## src/rtl/hid_cmd_sequencer.sv

```systemverilog
// rtl/hid_cmd_sequencer.sv - decodes UART text lines into framebuffer pixel writes, cursor moves and status bytes
// Optional: define HID_CMD_ECHO_EN to follow the status byte with the latched opcode byte.
module hid_cmd_sequencer #(
  parameter int WIDTH  = 64,
  parameter int HEIGHT = 64,
  parameter int XW     = 6,
  parameter int YW     = 6,
  parameter int CW     = 4
) (
  input  logic          clk,
  input  logic          rst,
  input  logic          line_ready,
  input  logic [127:0]  line,
  output logic          busy,
  output logic          px_valid,
  input  logic          px_ready,
  output logic [XW-1:0] px_x,
  output logic [YW-1:0] px_y,
  output logic [CW-1:0] px_color,
  output logic [XW-1:0] cur_x,
  output logic [YW-1:0] cur_y,
  output logic          tx_valid,
  input  logic          tx_ready,
  output logic [7:0]    tx_data,
  output logic [7:0]    drop_cnt
);

  typedef enum logic [2:0] {
    S_IDLE, S_DECODE, S_PIXEL, S_CLEAR, S_RESP
`ifdef HID_CMD_ECHO_EN
    , S_ECHO
`endif
  } state_t;

  typedef enum logic [1:0] {A_ERR, A_PIXEL, A_CLEAR, A_MOVE} act_t;

  localparam logic [7:0] OP_P = 8'h50;
  localparam logic [7:0] OP_C = 8'h43;
  localparam logic [7:0] OP_M = 8'h4D;
  localparam logic [7:0] OP_D = 8'h44;

  state_t state, state_n;
  act_t   act;

  // Only bytes 0..5 can ever carry fields; the rest of the line is never looked at.
  logic [47:0] line_q;
  logic        unused_tail;
  assign unused_tail = ^line[127:48];

  function automatic logic [4:0] hex_digit(input logic [7:0] c);
    if (c >= 8'h30 && c <= 8'h39) return {1'b1, c[3:0]};
    if ((c >= 8'h41 && c <= 8'h46) || (c >= 8'h61 && c <= 8'h66)) return {1'b1, c[3:0] + 4'd9};
    return 5'b0;
  endfunction

  logic [4:0]    d1, d2, d3, d4, d5;
  logic [7:0]    fx, fy;
  logic          xy_ok;
  logic [XW-1:0] dec_x;
  logic [YW-1:0] dec_y;
  logic [3:0]    dec_c;
  logic          last_px;

  assign d1 = hex_digit(line_q[15:8]);
  assign d2 = hex_digit(line_q[23:16]);
  assign d3 = hex_digit(line_q[31:24]);
  assign d4 = hex_digit(line_q[39:32]);
  assign d5 = hex_digit(line_q[47:40]);
  assign fx = {d1[3:0], d2[3:0]};
  assign fy = {d3[3:0], d4[3:0]};
  assign xy_ok = d1[4] && d2[4] && d3[4] && d4[4] && (32'(fx) < WIDTH) && (32'(fy) < HEIGHT);
  assign last_px = (px_x == XW'(WIDTH - 1)) && (px_y == YW'(HEIGHT - 1));

  always_comb begin
    act   = A_ERR;
    dec_x = fx[XW-1:0];
    dec_y = fy[YW-1:0];
    dec_c = 4'd0;
    case (line_q[7:0])
      OP_P: if (xy_ok && d5[4] && (32'(d5[3:0]) < (1 << CW))) begin
        act   = A_PIXEL;
        dec_c = d5[3:0];
      end
      OP_C: if (d1[4] && (32'(d1[3:0]) < (1 << CW))) begin
        act   = A_CLEAR;
        dec_c = d1[3:0];
      end
      OP_M: if (xy_ok) act = A_MOVE;
      OP_D: if (d2[4] && (32'(d2[3:0]) < (1 << CW))) begin
        act   = A_PIXEL;
        dec_x = cur_x;
        dec_y = cur_y;
        dec_c = d2[3:0];
      end
      default: act = A_ERR;
    endcase
  end

  always_ff @(posedge clk or posedge rst) begin
    if (rst) state <= S_IDLE;
    else     state <= state_n;
  end

  always_comb begin
    state_n  = state;
    busy     = (state != S_IDLE);
    px_valid = 1'b0;
    tx_valid = 1'b0;
    case (state)
      S_IDLE:   if (line_ready) state_n = S_DECODE;
      S_DECODE: begin
        case (act)
          A_PIXEL: state_n = S_PIXEL;
          A_CLEAR: state_n = S_CLEAR;
          default: state_n = S_RESP;
        endcase
      end
      S_PIXEL: begin
        px_valid = 1'b1;
        if (px_ready) state_n = S_RESP;
      end
      S_CLEAR: begin
        px_valid = 1'b1;
        if (px_ready && last_px) state_n = S_RESP;
      end
      S_RESP: begin
        tx_valid = 1'b1;
`ifdef HID_CMD_ECHO_EN
        if (tx_ready) state_n = S_ECHO;
`else
        if (tx_ready) state_n = S_IDLE;
`endif
      end
`ifdef HID_CMD_ECHO_EN
      S_ECHO: begin
        tx_valid = 1'b1;
        if (tx_ready) state_n = S_IDLE;
      end
`endif
      default: state_n = S_IDLE;
    endcase
  end

  always_ff @(posedge clk or posedge rst) begin
    if (rst) begin
      line_q   <= '0;
      px_x     <= '0;
      px_y     <= '0;
      px_color <= '0;
      cur_x    <= '0;
      cur_y    <= '0;
      tx_data  <= '0;
      drop_cnt <= '0;
    end else begin
      if (state == S_IDLE && line_ready) line_q <= line[47:0];
      if (state != S_IDLE && line_ready && drop_cnt != 8'hFF) drop_cnt <= drop_cnt + 8'd1;
      case (state)
        S_DECODE: begin
          tx_data <= (act == A_ERR) ? 8'h45 : 8'h4B;
          case (act)
            A_PIXEL: begin
              px_x     <= dec_x;
              px_y     <= dec_y;
              px_color <= dec_c[CW-1:0];
            end
            A_CLEAR: begin
              px_x     <= '0;
              px_y     <= '0;
              px_color <= dec_c[CW-1:0];
            end
            A_MOVE: begin
              cur_x <= fx[XW-1:0];
              cur_y <= fy[YW-1:0];
            end
            default: ;
          endcase
        end
        // Raster scan, x fastest; the counters double as the write address.
        S_CLEAR: if (px_ready) begin
          if (px_x == XW'(WIDTH - 1)) begin
            px_x <= '0;
            px_y <= px_y + 1'b1;
          end else begin
            px_x <= px_x + 1'b1;
          end
        end
`ifdef HID_CMD_ECHO_EN
        S_RESP: if (tx_ready) tx_data <= line_q[7:0];
`endif
        default: ;
      endcase
    end
  end

endmodule

```

## config.mk

```make
export PLATFORM = ihp-sg13g2
export DESIGN_NAME = hid_cmd_sequencer
export DESIGN_NICKNAME = d
export VERILOG_FILES = /design/src/rtl/hid_cmd_sequencer.sv
export SDC_FILE = /design/constraint.sdc
export NUM_CORES = 1
export LEC_CHECK = 0
export ABC_AREA = 1
export BUFFER_PORTS_ARGS = -buffer_cell sg13g2_buf_2
export CAP_MARGIN = 10
export CORE_MARGIN = 24
export CORE_UTILIZATION = 56
export DETAILED_ROUTE_END_ITERATION = 8
export GPL_TIMING_DRIVEN = 0
export PLACE_DENSITY = 0.95
export SLEW_MARGIN = 20
export SYNTH_ARGS = -nofsm -noshare
export SYNTH_HDL_FRONTEND = slang
export SYNTH_SLANG_ARGS = --single-unit
```

## constraint.sdc

```tcl
create_clock -name clk -period 3 [get_ports clk]
set_input_delay 0.15 -clock clk [delete_from_list [all_inputs] [get_ports clk]]
set_output_delay 0.15 -clock clk [all_outputs]
set_load 0.005 [all_outputs]
```

==> results of run 1 <==
[routing by layer]
metal	GRT usage	part of all wire
Metal5	0	0.0020
Metal4	0.00465	0.075
Metal3	0.138	0.40
Metal2	0.265	0.52
[metrics by stage]
step | util | hold WS [ns] | instances | total power (µW) | instance area (µm²)
2_1_floorplan | - | 0.264 | 607 | 3110 | 8920
3_3_place_gp | 0.644 | 0.278 | 703 | 3370 | 9790
3_5_place_dp | 0.659 | 0.289 | 736 | 3490 | 10000
4_1_cts | 0.736 | 0.00842 | 804 | 4250 | 11200
5_1_grt | 0.737 | 0.000993 | 805 | 4520 | 11200
6_report | 0.737 | 0.0330 | 805 | 4310 | 11200
[worst max-delay path: cells and delay by family, from the launching register on]
kind,cells,cell delay (ns)
flip-flops,1,0.22
AND/OR/NAND/NOR,8,0.80
buffers and inverters,6,0.75
AO/OA/AOI/OAI,1,0.12
[cells by family (layout without fill, tap and decap cells)]
logic type / Yosys count / in the layout / share of synthesized area
AND/OR/NAND/NOR: 290 / 290 / 0.271
buffers and inverters: 100 / 298 / 0.0778
AO/OA/AOI/OAI: 98 / 98 / 0.104
flip-flops: 90 / 90 / 0.495
multiplexers: 21 / 21 / 0.0428
XOR/XNOR: 5 / 5 / 0.00815
other: 1 / 3 / 0.000815
[cells in the mapped netlist, types with 9 or more instances]
cell type	instances
mux2_1	21
nor3_1	14
nand2_1	103
nand2_2	14
a22oi_1	9
nor2_1	79
dfrbpq_1	90
nand3_1	27
nor2b_1	14
buf_1	14
inv_1	69
a21oi_1	44
o21ai_1	40
[path summary, 6_finish.rpt]
kind                                   from     endpoint  slack (ns)  depth (start not counted)
worst min-delay path               line[15]   line_q[15]        0.03                          3
min in group asynchronous               rst      px_y[5]        0.22                          3
worst max register to register   line_q[20]      px_x[0]        0.95                         15
max in group asynchronous               rst      px_x[0]        2.18                          5
worst min register to register  drop_cnt[3]  drop_cnt[3]        0.30                          1
worst max-delay path             line_q[20]      px_x[0]        0.95                         15
[state kept, by name, indices dropped and copies added, names as in the netlist]
| name | count |
|---|---|
| px_y | 6 |
| tx_data | 3 |
| cur_y | 6 |
| px_x | 6 |
| line_q | 48 |
| cur_x | 6 |
| state | 3 |
| drop_cnt | 8 |
| px_color | 4 |
[cell type report]
cell class                      instances  share of cell area
Sequential cell                        90               0.393
Multi-Input combinational cell        414               0.339
Timing Repair Buffer                  175               0.166
Inverter                               75              0.0374
Clock buffer                           17              0.0350
Buffer                                 25              0.0244
Clock inverter                          6             0.00291
Tie cell                                3             0.00194
[cells in the final DEF, fill, tap and decap left out, types with 2 or more instances in the layout]
master,n
nand2_1,103
buf_2,97
dfrbpq_1,90
nor2_1,79
inv_1,75
buf_1,47
dlygate4sd3_1,46
a21oi_1,44
o21ai_1,40
nand3_1,27
mux2_1,21
buf_8,18
nand2_2,14
nor3_1,14
nor2b_1,14
buf_4,9
a22oi_1,9
nand2b_1,8
nand4_1,8
nor2_2,7
nand3b_1,7
inv_2,6
nor2b_2,4
xnor2_1,3
tielo,3
a21oi_2,2
nor3_2,2
xor2_1,2
a221oi_1,2
[power by group through the flow]
stage	logic [µW]	registers, µW	clock network [µW]
2_1_floorplan	750	2360	0
3_3_place_gp	980	2390	0
3_5_place_dp	1070	2420	0
4_1_cts	1120	2400	723
5_1_grt	1280	2450	783
6_report	1170	2410	730
[timing repair]
item	CTS	global route
endpoints found under the hold margin	45	1
setup buffers	0	0
hold buffers	45	1
resized for setup	0	0
==> summary.md, run 1 <==
| Metric | Value |
|---|---|
| Rel. slew slack | 0.892 |
| Metal4 WL | 1660 µm |
| Netlist cell types | 32 |
| Critical path peak fanout | 8 |
| # H-tree levels | 4 |
| Root buf cell | buf_4 |
| Area Overhead vs Synth | 25.8% |
| Clock skew | 0.00967 ns |
| Antenna violations before repair | 0 |
| Initial Util | 0.586 |
| Fillers | 646 |
| Register area | 0.00441 mm² |
| Drt total wl | 22300 µm |
| Clk pin slew, worst setup/hold paths | 0.04 ns |
| Core area | 0.0152 mm² |
| CTS Buf Count | 17 |
| Arrival @ worst endpoint | 2.26 ns |
| CP Launch Type | register |
| # rows | 32 |
| Vias in the first global route | 4830 |
| Hpwl dp | 16200 µm |
| Power Dens Cells | 385 mW/mm² |
| Die Y | 174 µm |
| Final nets | 934 |
| Via count | 5020 |
| DRT antenna net count | 0 |
| Hold WC Path Type | in -> reg |
| Fmax | 488 MHz |
| Pins over their fanout limit | 1 |
| Logic pwr share | 0.271 |
| Yosys warning total | 1 |
| Max-cap viol count | 0 |
| WL Metal2 | 11600 µm |
| Final worst-path cycle share | 0.683 |
| Clock Path Buffers | 2 |
| ANT cells | 0 |
| Fin. max-slew vios | 0 |
| Share of layout cells above drive strength 1 | 0.198 |
| Total die area | 0.0303 mm² |
| Final setup viols | 0 |
| Critical Path, Cell by Cell | nand2_1 -> nand2b_1 -> nor2_1 -> nor2_1 -> nor2_1 -> buf_4 -> buf_1 -> nor2_2 -> nand3_1 -> buf_8 -> buf_1 -> nand2_2 -> buf_8 -> buf_1 -> o21ai_1 |
| RSZ-0062 raised after global routing | no |
| RePlAce Congestion | 0.529 |
| Top_reg_cell synth | dfrbpq_1 |
| Sequential cell area fraction in the yosys report | 0.495 |
| Ranking of synthesized cells by area | dfrbpq_1, nand2_1, nor2_1, a21oi_1, mux2_1 |
| CP required | 3.21 ns |
| Total Routing Usage GR | 0.0981 |
| Chip width | 174 µm |
| Flop pwr share | 0.560 |
| 1st-iter DRT viols | 469 |
| CTS tree | done |
| Clk network pwr share | 0.169 |
| Mean Syn Cell Area | 14.7 µm² |
| Vias per cell | 6.24 |
| Number of remaining DRC errors | 0 |
| Cell area after synthesis | 0.00891 mm² |
| Crit path kind | reg -> reg |
| Seq cells post-synth | 90 |
| Clock sink count | 90 |
| DRT Pass-1 Iters | 5 |
| Post-Synthesis Cells | 605 |
| CP Capture Type | register |
| Pleak | 0.336 µW |
| Worst skew pair latency | 0.35 ns |
| Worst-margin pin slew | 0.270 ns |
| # Taps | 0 |
| GRT overflow | 0 |
| Status | complete, but fails checks |
| First-pass GRT wire length | 34100 µm |
| Post-DR wirelength/cell | 27.7 µm |
| Setup TNS | 0 ns |
| Synth area leader | dfrbpq_1 |
| Final Hold Viols | 0 |
| Period minus WS final | 2.05 ns |
| Largest net degree at the start of global routing | 17 |
| Worst VDD drop | 0.0107 V |
| Post-synth top area share | 0.495 |
| I/O pin count | 180 |
| Int Power | 3100 µW |
| Switching Fraction | 0.281 |
| Metal3 wire length | 9000 µm |
| Area of the multi-input gates | 0.00380 mm² |
| Place WS | 1.04 ns |
| Worst setup margin | 0.950 ns |
| CP max stage cell | dfrbpq_1 |
| CP peak stage delay | 0.22 ns |
| Port Buffer Count | 96 |
| Failing checks | max-fanout violations |
| Net Sw Power | 1210 µW |
Power figures use the tool's default switching activity.
==> run 2: changes to the inputs <==
- ABC_AREA: 1 -> 0
- CORE_UTILIZATION: 56 -> 47
- PLACE_DENSITY: 0.95 -> 0.86
- clock period: 3 -> 1.8 ns (I/O delays scaled with it)
==> summary.md, run 2 <==
| Metric | Value |
|---|---|
| Slack of the worst reg-to-reg path | 0.06 ns (-0.89 ns) |
| Final worst-path cycle share | 0.966 (+0.283) |
| Arrival @ worst endpoint | 1.96 ns (-0.30 ns) |
| Rel. slew slack | 0.898 (+0.00579) |
| Max-cap viol count | 0 (unchanged) |
| Area Overhead vs Synth | 27.0% |
| Hold wc startpoint | line_ready |
| Net Sw Power | 1750 µW (+44%) |
| Post-layout util | 0.622 (-0.115) |
| Top cells by instance count after synthesis | dfrbpq_1, mux2_1, o21ai_1 |
| Ranking of synthesized cells by area | dfrbpq_1, mux2_1, o21ai_1, nor2_1, a21oi_1 |
| Post-synthesis mux area share | 0.141 (+0.0987) |
| Clk pin slew, worst setup/hold paths | 0.04 ns (about the same) |
| Biggest register | line_q |
| CTS tree | done |
| Fillers | 897 (+39%) |
| Clk network pwr share | 0.167 (-0.002) |
| Commonest cells after routing, fill and taps aside | buf_2, dfrbpq_1, mux2_1 |
| GRT overflow | 0 (unchanged) |
| Synth area leader | dfrbpq_1 |
| Post-DR wirelength/cell | 28.2 µm (+1.8%) |
| Top flop regs | line_q: 48 flops, drop_cnt: 8 flops |
| Final setup viols | 0 (unchanged) |
| Clock Path Buffers | 2 (unchanged) |
| Area of the multi-input gates | 0.00389 mm² (+2.5%) |
| Clock skew | 0.00444 ns (-0.00522 ns) |
| Logic pwr share | 0.282 (+0.011) |
| Via count | 4318 (-14%) |
| ANT cells | 0 (unchanged) |
| # H-tree levels | 4 (unchanged) |
| # Taps | 0 (unchanged) |
| Power Total | 7170 µW (+66%) |
| I/O pin count | 180 (unchanged) |
| Pleak | 0.518 µW (+54%) |
| Worst-margin pin slew | 0.256 ns (-0.0145 ns) |
| Switching Fraction | 0.244 (-0.0377) |
| Total die area | 0.0344 mm² (+14%) |
| Int Power | 5430 µW (+75%) |
| Hpwl dp | 15200 µm (-6.4%) |
| Number of remaining DRC errors | 0 (unchanged) |
| Worst skew pair latency | 0.33 ns (-0.02 ns) |
| Cell area after synthesis | 0.00889 mm² (-0.18%) |
| DRT antenna net count | 0 (unchanged) |
| Root buf cell | buf_4 |
| Netlist cell types | 36 (+13%) |
| Failing checks | max-fanout violations |
| Port Buffer Count | 96 (unchanged) |
| DRT Pass-1 Iters | 4 (-1) |
| Final Hold Viols | 0 (unchanged) |
| Initial Util | 0.490 (-0.0960) |
| Max FFs per register | 48 (unchanged) |
| Fmax | 575 MHz (+18%) |
| Largest family of logic cells by synthesized area | simple AND/OR/NAND/NOR gates |
| CP required | 2.02 ns (-1.19 ns) |
| Post-Synthesis Cells | 492 (-19%) |
| Pins over their fanout limit | 1 (unchanged) |
| Clock sink count | 90 (unchanged) |
| Critical path peak fanout | 8 (unchanged) |
| Die Y | 186 µm (+6.6%) |
| Mean Syn Cell Area | 18.1 µm² (+23%) |
| Top_reg_cell synth | dfrbpq_1 |
| Core area | 0.0182 mm² (+19%) |
| Antenna violations before repair | 0 (unchanged) |
| Reg2Reg Capture Point | cur_x[5] |
| Complex-gate fraction of the synthesized area | 0.106 (+0.00159) |
| Register area | 0.00441 mm² (unchanged) |
| Worst VDD drop | 0.00653 V (-39%) |
| Status | complete, but fails checks |
| Worst reg2reg path depth | 12 (-3) |
| 1st-iter DRT viols | 297 (-37%) |
| # rows | 35 (+9.4%) |
| Seq cells post-synth | 90 (unchanged) |
| Chip width | 186 µm (+6.6%) |
| CP Capture Type | register |
| Vias in the first global route | 4339 (-10%) |
| Flop pwr share | 0.552 (-0.008) |
| Power Dens Cells | 635 mW/mm² (+65%) |
| Drt total wl | 19600 µm (-12%) |
| Worst hold path depth | 4 (+1) |
| CTS Buf Count | 17 (unchanged) |
| Worst reg2reg startpoint | line_q[34] |
| Cell with the most instances after synthesis | dfrbpq_1 |
| Post-synth top area share | 0.496 (+0.000924) |
| Vias per cell | 6.20 (-0.51%) |
| First-pass GRT wire length | 30000 µm (-12%) |
| XOR/XNOR Fraction of Synth Area | 0.0147 (+0.00655) |
| CP Launch Type | register |
| Hold Path End | drop_cnt[6] |
| Period minus WS final | 1.74 ns (-0.312 ns) |
| Final nets | 825 (-12%) |
| Yosys warning total | 1 (unchanged) |
| Total Routing Usage GR | 0.0770 (-0.0211) |
| Commonest non-fill, non-tap cell in the layout | buf_2 |
| Simple-Gate Fraction of Synth Area | 0.174 (-0.0966) |
| RePlAce Congestion | 0.516 (-2.5%) |
| Largest net degree at the start of global routing | 17 (unchanged) |
| Sequential cell area fraction in the yosys report | 0.496 (+0.000924) |
| Hold WC Path Type | in -> reg |
| Crit path kind | reg -> reg |
| Share of layout cells above drive strength 1 | 0.226 (+0.0281) |
| Fin. max-slew vios | 0 (unchanged) |
[run 2: layout make-up]
class                           count  share of cell area
Timing Repair Buffer              179               0.172
Clock inverter                      6             0.00289
Buffer                             38              0.0437
Multi-Input combinational cell    343               0.345
Clock buffer                       17              0.0347
Sequential cell                    90               0.390
Inverter                           20             0.00980
Tie cell                            3             0.00193
[run 2: stage by stage]
step                      cells  area (µm²)  hold slack [ns]  setup TNS, ns  setup WS (ns)
after floorplan             494        8910            0.221              0          0.252
after global placement      590        9780            0.282              0          0.100
after detailed placement    618        9980            0.283          -2.08         -0.345
after CTS                   690       11200           0.0470              0        0.00131
after global routing        696       11300           0.0711        -0.0299        -0.0146
final                       696       11300           0.0683              0         0.0613
[run 2: kinds of logic after synthesis]
| logic type | Yosys count |
|---|---|
| xor+xnor | 9 |
| simple gates | 169 |
| mux | 69 |
| buf+inv | 58 |
| compound gates | 96 |
| flops | 90 |
| other cells | 1 |
[run 2: metal layers]
metal | GRT usage | wire length [µm] | vias up
Metal5 | 0 | 0 | -
Metal4 | 0.00236 | 511 | 0
Metal3 | 0.119 | 8380 | 95
Metal2 | 0.196 | 10700 | 2034
Metal1 | - | - | 2189
[run 2: worst max-delay path by stage]
| stage | startpoint | endpoint | slack, ns | cells after the start |
|---|---|---|---|---|
| floorplan | line_q[34] | px_x[0] | 0.25 | 10 |
| global placement | line_q[34] | px_y[5] | 0.10 | 11 |
| detailed placement | state[2] | cur_x[5] | -0.34 | 13 |
| CTS | state[2] | cur_x[5] | 0.001 | 13 |
| global route | line_q[5] | px_x[1] | -0.01 | 9 |
| finish | line_q[34] | cur_x[5] | 0.06 | 12 |
[run 2: critical path, stage by stage (launching register included)]
cell and delay [ns]:
dfrbpq_1 0.20, buf_16 0.09, o21ai_1 0.08, and4_1 0.19, buf_8 0.09, or2_2 0.09, nand3_1 0.13, nor4_1 0.18
buf_2 0.13, buf_8 0.09, buf_4 0.09, buf_4 0.11, mux2_1 0.16
[run 2: power by group through the flow]
| stage | Sequential [µW] | Combinational [µW] | Clock (µW) |
|---|---|---|---|
| 3_3_place_gp | 3960 | 1790 | 0 |
| 2_1_floorplan | 3880 | 1460 | 0 |
| 3_5_place_dp | 3990 | 1910 | 0 |
| 5_1_grt | 4020 | 2210 | 1300 |
| 4_1_cts | 3960 | 2000 | 1220 |
| 6_report | 3960 | 2020 | 1200 |
[run 2: what timing repair did]
| item | 4_1_cts | 5_1_grt |
|---|---|---|
| setup buffers | 1 | 6 |
| hold buffers | 48 | 0 |
| hold endpoints to repair | 48 | 0 |
| pin swaps | 1 | 6 |
| gates resized for setup | 9 | 6 |
| setup endpoints to repair | 21 | 17 |
==> run 3: changes to the inputs <==
- ABC_CLOCK_PERIOD_IN_PS: unset -> 1800
- SETUP_SLACK_MARGIN: unset -> 0.5
==> summary.md, run 3 (synthesis gave the netlist of run 2 again) <==
| Metric | Value |
|---|---|
| Rel. slew slack | 0.903 (+0.00458) |
| Int Power | 5570 µW (+2.6%) |
| Commonest cells after routing, fill and taps aside | buf_2, dfrbpq_1, mux2_1 |
| Flop pwr share | 0.537 (-0.015) |
| Worst reg2reg path depth | 12 (unchanged) |
| Root buf cell | buf_4 |
| Power Dens Cells | 618 mW/mm² (-2.6%) |
| Critical path peak fanout | 7 (-1) |
| Clk network pwr share | 0.170 (+0.003) |
| CP required | 2.00 ns (-0.02 ns) |
| Worst reg2reg startpoint | line_q[34] |
| Final Hold Viols | 0 (unchanged) |
| DRT Pass-1 Iters | 4 (unchanged) |
| # rows | 35 (unchanged) |
| Hold Path End | drop_cnt[0] |
| Failing checks | max-fanout violations |
| Pleak | 0.496 µW (-4.4%) |
| Final nets | 852 (+3.3%) |
| Number of remaining DRC errors | 0 (unchanged) |
| Power Total | 7410 µW (+3.3%) |
| Pins over their fanout limit | 1 (unchanged) |
| Port Buffer Count | 96 (unchanged) |
| Worst-margin pin slew | 0.244 ns (-0.0115 ns) |
| Antenna violations before repair | 0 (unchanged) |
| Fmax | 590 MHz (+2.6%) |
| Setup TNS | 0 ns (unchanged) |
| Final setup viols | 0 (unchanged) |
| Final worst-path cycle share | 0.942 (-0.0244) |
| Arrival @ worst endpoint | 1.90 ns (-0.06 ns) |
| Worst skew pair latency | 0.34 ns (about the same) |
| CTS tree | done |
| Post-layout util | 0.660 (+0.0382) |
| Post-DR wirelength/cell | 28.7 µm (+1.9%) |
| Max-cap viol count | 0 (unchanged) |
| Worst setup margin | 0.105 ns (+0.0439 ns) |
| WHS | 0.0757 ns (+0.00736 ns) |
| Crit path kind | reg -> reg |
| Status | complete, but fails checks |
| CP Launch Type | register |
| Net Sw Power | 1840 µW (+5.5%) |
| # H-tree levels | 4 (unchanged) |
| Period minus WS final | 1.69 ns (-0.0439 ns) |
| Switching Fraction | 0.249 (+0.00506) |
| # Taps | 0 (unchanged) |
| I/O pin count | 180 (unchanged) |
| Logic pwr share | 0.293 (+0.011) |
| Clk pin slew, worst setup/hold paths | 0.04 ns (about the same) |
| Drt total wl | 21000 µm (+7.1%) |
| Place WS | -0.357 ns (-0.0118 ns) |
| Area Overhead vs Synth | 34.8% |
| Total Routing Usage GR | 0.0811 (+0.00408) |
| Hold wc startpoint | line_ready |
| Clock skew | 0.00593 ns (+0.00149 ns) |
| Die Y | 186 µm (unchanged) |
| Slack of the worst reg-to-reg path | 0.11 ns (+0.04 ns) |
| ANT cells | 0 (unchanged) |
| First-pass GRT wire length | 31600 µm (+5.6%) |
| Clock Path Buffers | 2 (unchanged) |
| CP Capture Type | register |
| Vias in the first global route | 4575 (+5.4%) |
| Commonest non-fill, non-tap cell in the layout | buf_2 |
| Vias per cell | 6.27 (+1.1%) |
| RSZ-0062 raised after global routing | yes |
| Hold WC Path Type | in -> reg |
| Worst hold path depth | 4 (unchanged) |
| GRT overflow | 0 (unchanged) |
| Chip width | 186 µm (unchanged) |
| Total die area | 0.0344 mm² (unchanged) |
| Biggest register | line_q |
| Via count | 4592 (+6.3%) |
| Top flop regs | line_q: 48 flops, drop_cnt: 8 flops |
| Core area | 0.0182 mm² (unchanged) |
| DRT antenna net count | 0 (unchanged) |
| RePlAce Congestion | 0.503 (-2.6%) |
| Max FFs per register | 48 (unchanged) |
| Worst VDD drop | 0.0199 V (+200%) |
| Clock sink count | 90 (unchanged) |
| Fin. max-slew vios | 0 (unchanged) |
| Largest net degree at the start of global routing | 17 (unchanged) |
| Initial Util | 0.490 (unchanged) |
| 1st-iter DRT viols | 331 (+11%) |
| Share of layout cells above drive strength 1 | 0.283 (+0.0572) |
| Reg2Reg Capture Point | px_y[4] |
| CTS Buf Count | 17 (unchanged) |
| Hpwl dp | 15400 µm (+1.5%) |
run 3: cell count changes in the layout (fill, tap and decap cells not counted), sizes merged:
cell  delta
buf     +36
run 3: cell type report:
| cell class | count | area (µm²) |
|---|---|---|
| Fill cell | 833 | 6180 |
| Sequential cell | 90 | 4420 |
| Multi-Input combinational cell | 343 | 4010 |
| Timing Repair Buffer | 206 | 2380 |
| Buffer | 38 | 559 |
| Clock buffer | 26 | 457 |
| Inverter | 20 | 111 |
| Clock inverter | 6 | 32.7 |
| Tie cell | 3 | 21.8 |
run 3: how the worst max path moves through the flow:
stage          startpoint        to  slack [ns]
2_1_floorplan  line_q[34]   px_x[0]        0.30
3_3_place_gp   line_q[34]   px_y[5]        0.15
3_5_place_dp     state[2]  cur_x[5]       -0.36
4_1_cts        line_q[34]   px_y[4]        0.19
5_1_grt        line_q[34]   px_x[2]        0.05
6_report       line_q[34]   px_y[4]        0.11
run 3: power groups by stage:
stage	clock, µW	sequential (µW)	combinational [µW]
2_1_floorplan	0	3890	1460
3_3_place_gp	0	3960	1800
3_5_place_dp	0	4000	1920
4_1_cts	1290	3980	2070
5_1_grt	1360	4040	2350
6_report	1260	3980	2170
run 3: repair_timing:
action / 4_1_cts / 5_1_grt
setup buffers: 19 / 15
endpoints found under the hold margin: 48 / 0
pin swaps: 9 / 18
setup endpoints to repair: 73 / 74
hold buffers: 48 / 0
resized for setup: 47 / 28
run 3: worst max-delay path, stage by stage, from the launching register on:
cell and delay (ns):
dfrbpq_2 0.20, buf_16 0.08, o21ai_1 0.10, and4_1 0.17
buf_8 0.08, or2_2 0.09, nand4_1 0.18, a221oi_1 0.20
buf_2 0.12, nand2b_1 0.07, buf_4 0.10, or2_1 0.11
a22oi_1 0.07
run 3: routing by layer:
metal   GRT usage  vias up  routed length [µm]
Metal1          -     2251                   -
Metal2      0.212     2150               11200
Metal3      0.120      187                8580
Metal4    0.00393        4                1270
Metal5          0        -                  30
run 3: stage by stage:
| step | instance area (µm²) | cells |
|---|---|---|
| 6_report | 12000 | 732 |
| 5_1_grt | 12000 | 732 |
| 4_1_cts | 11700 | 717 |
| 3_5_place_dp | 10000 | 618 |
| 3_3_place_gp | 9820 | 590 |
| 2_1_floorplan | 8950 | 494 |
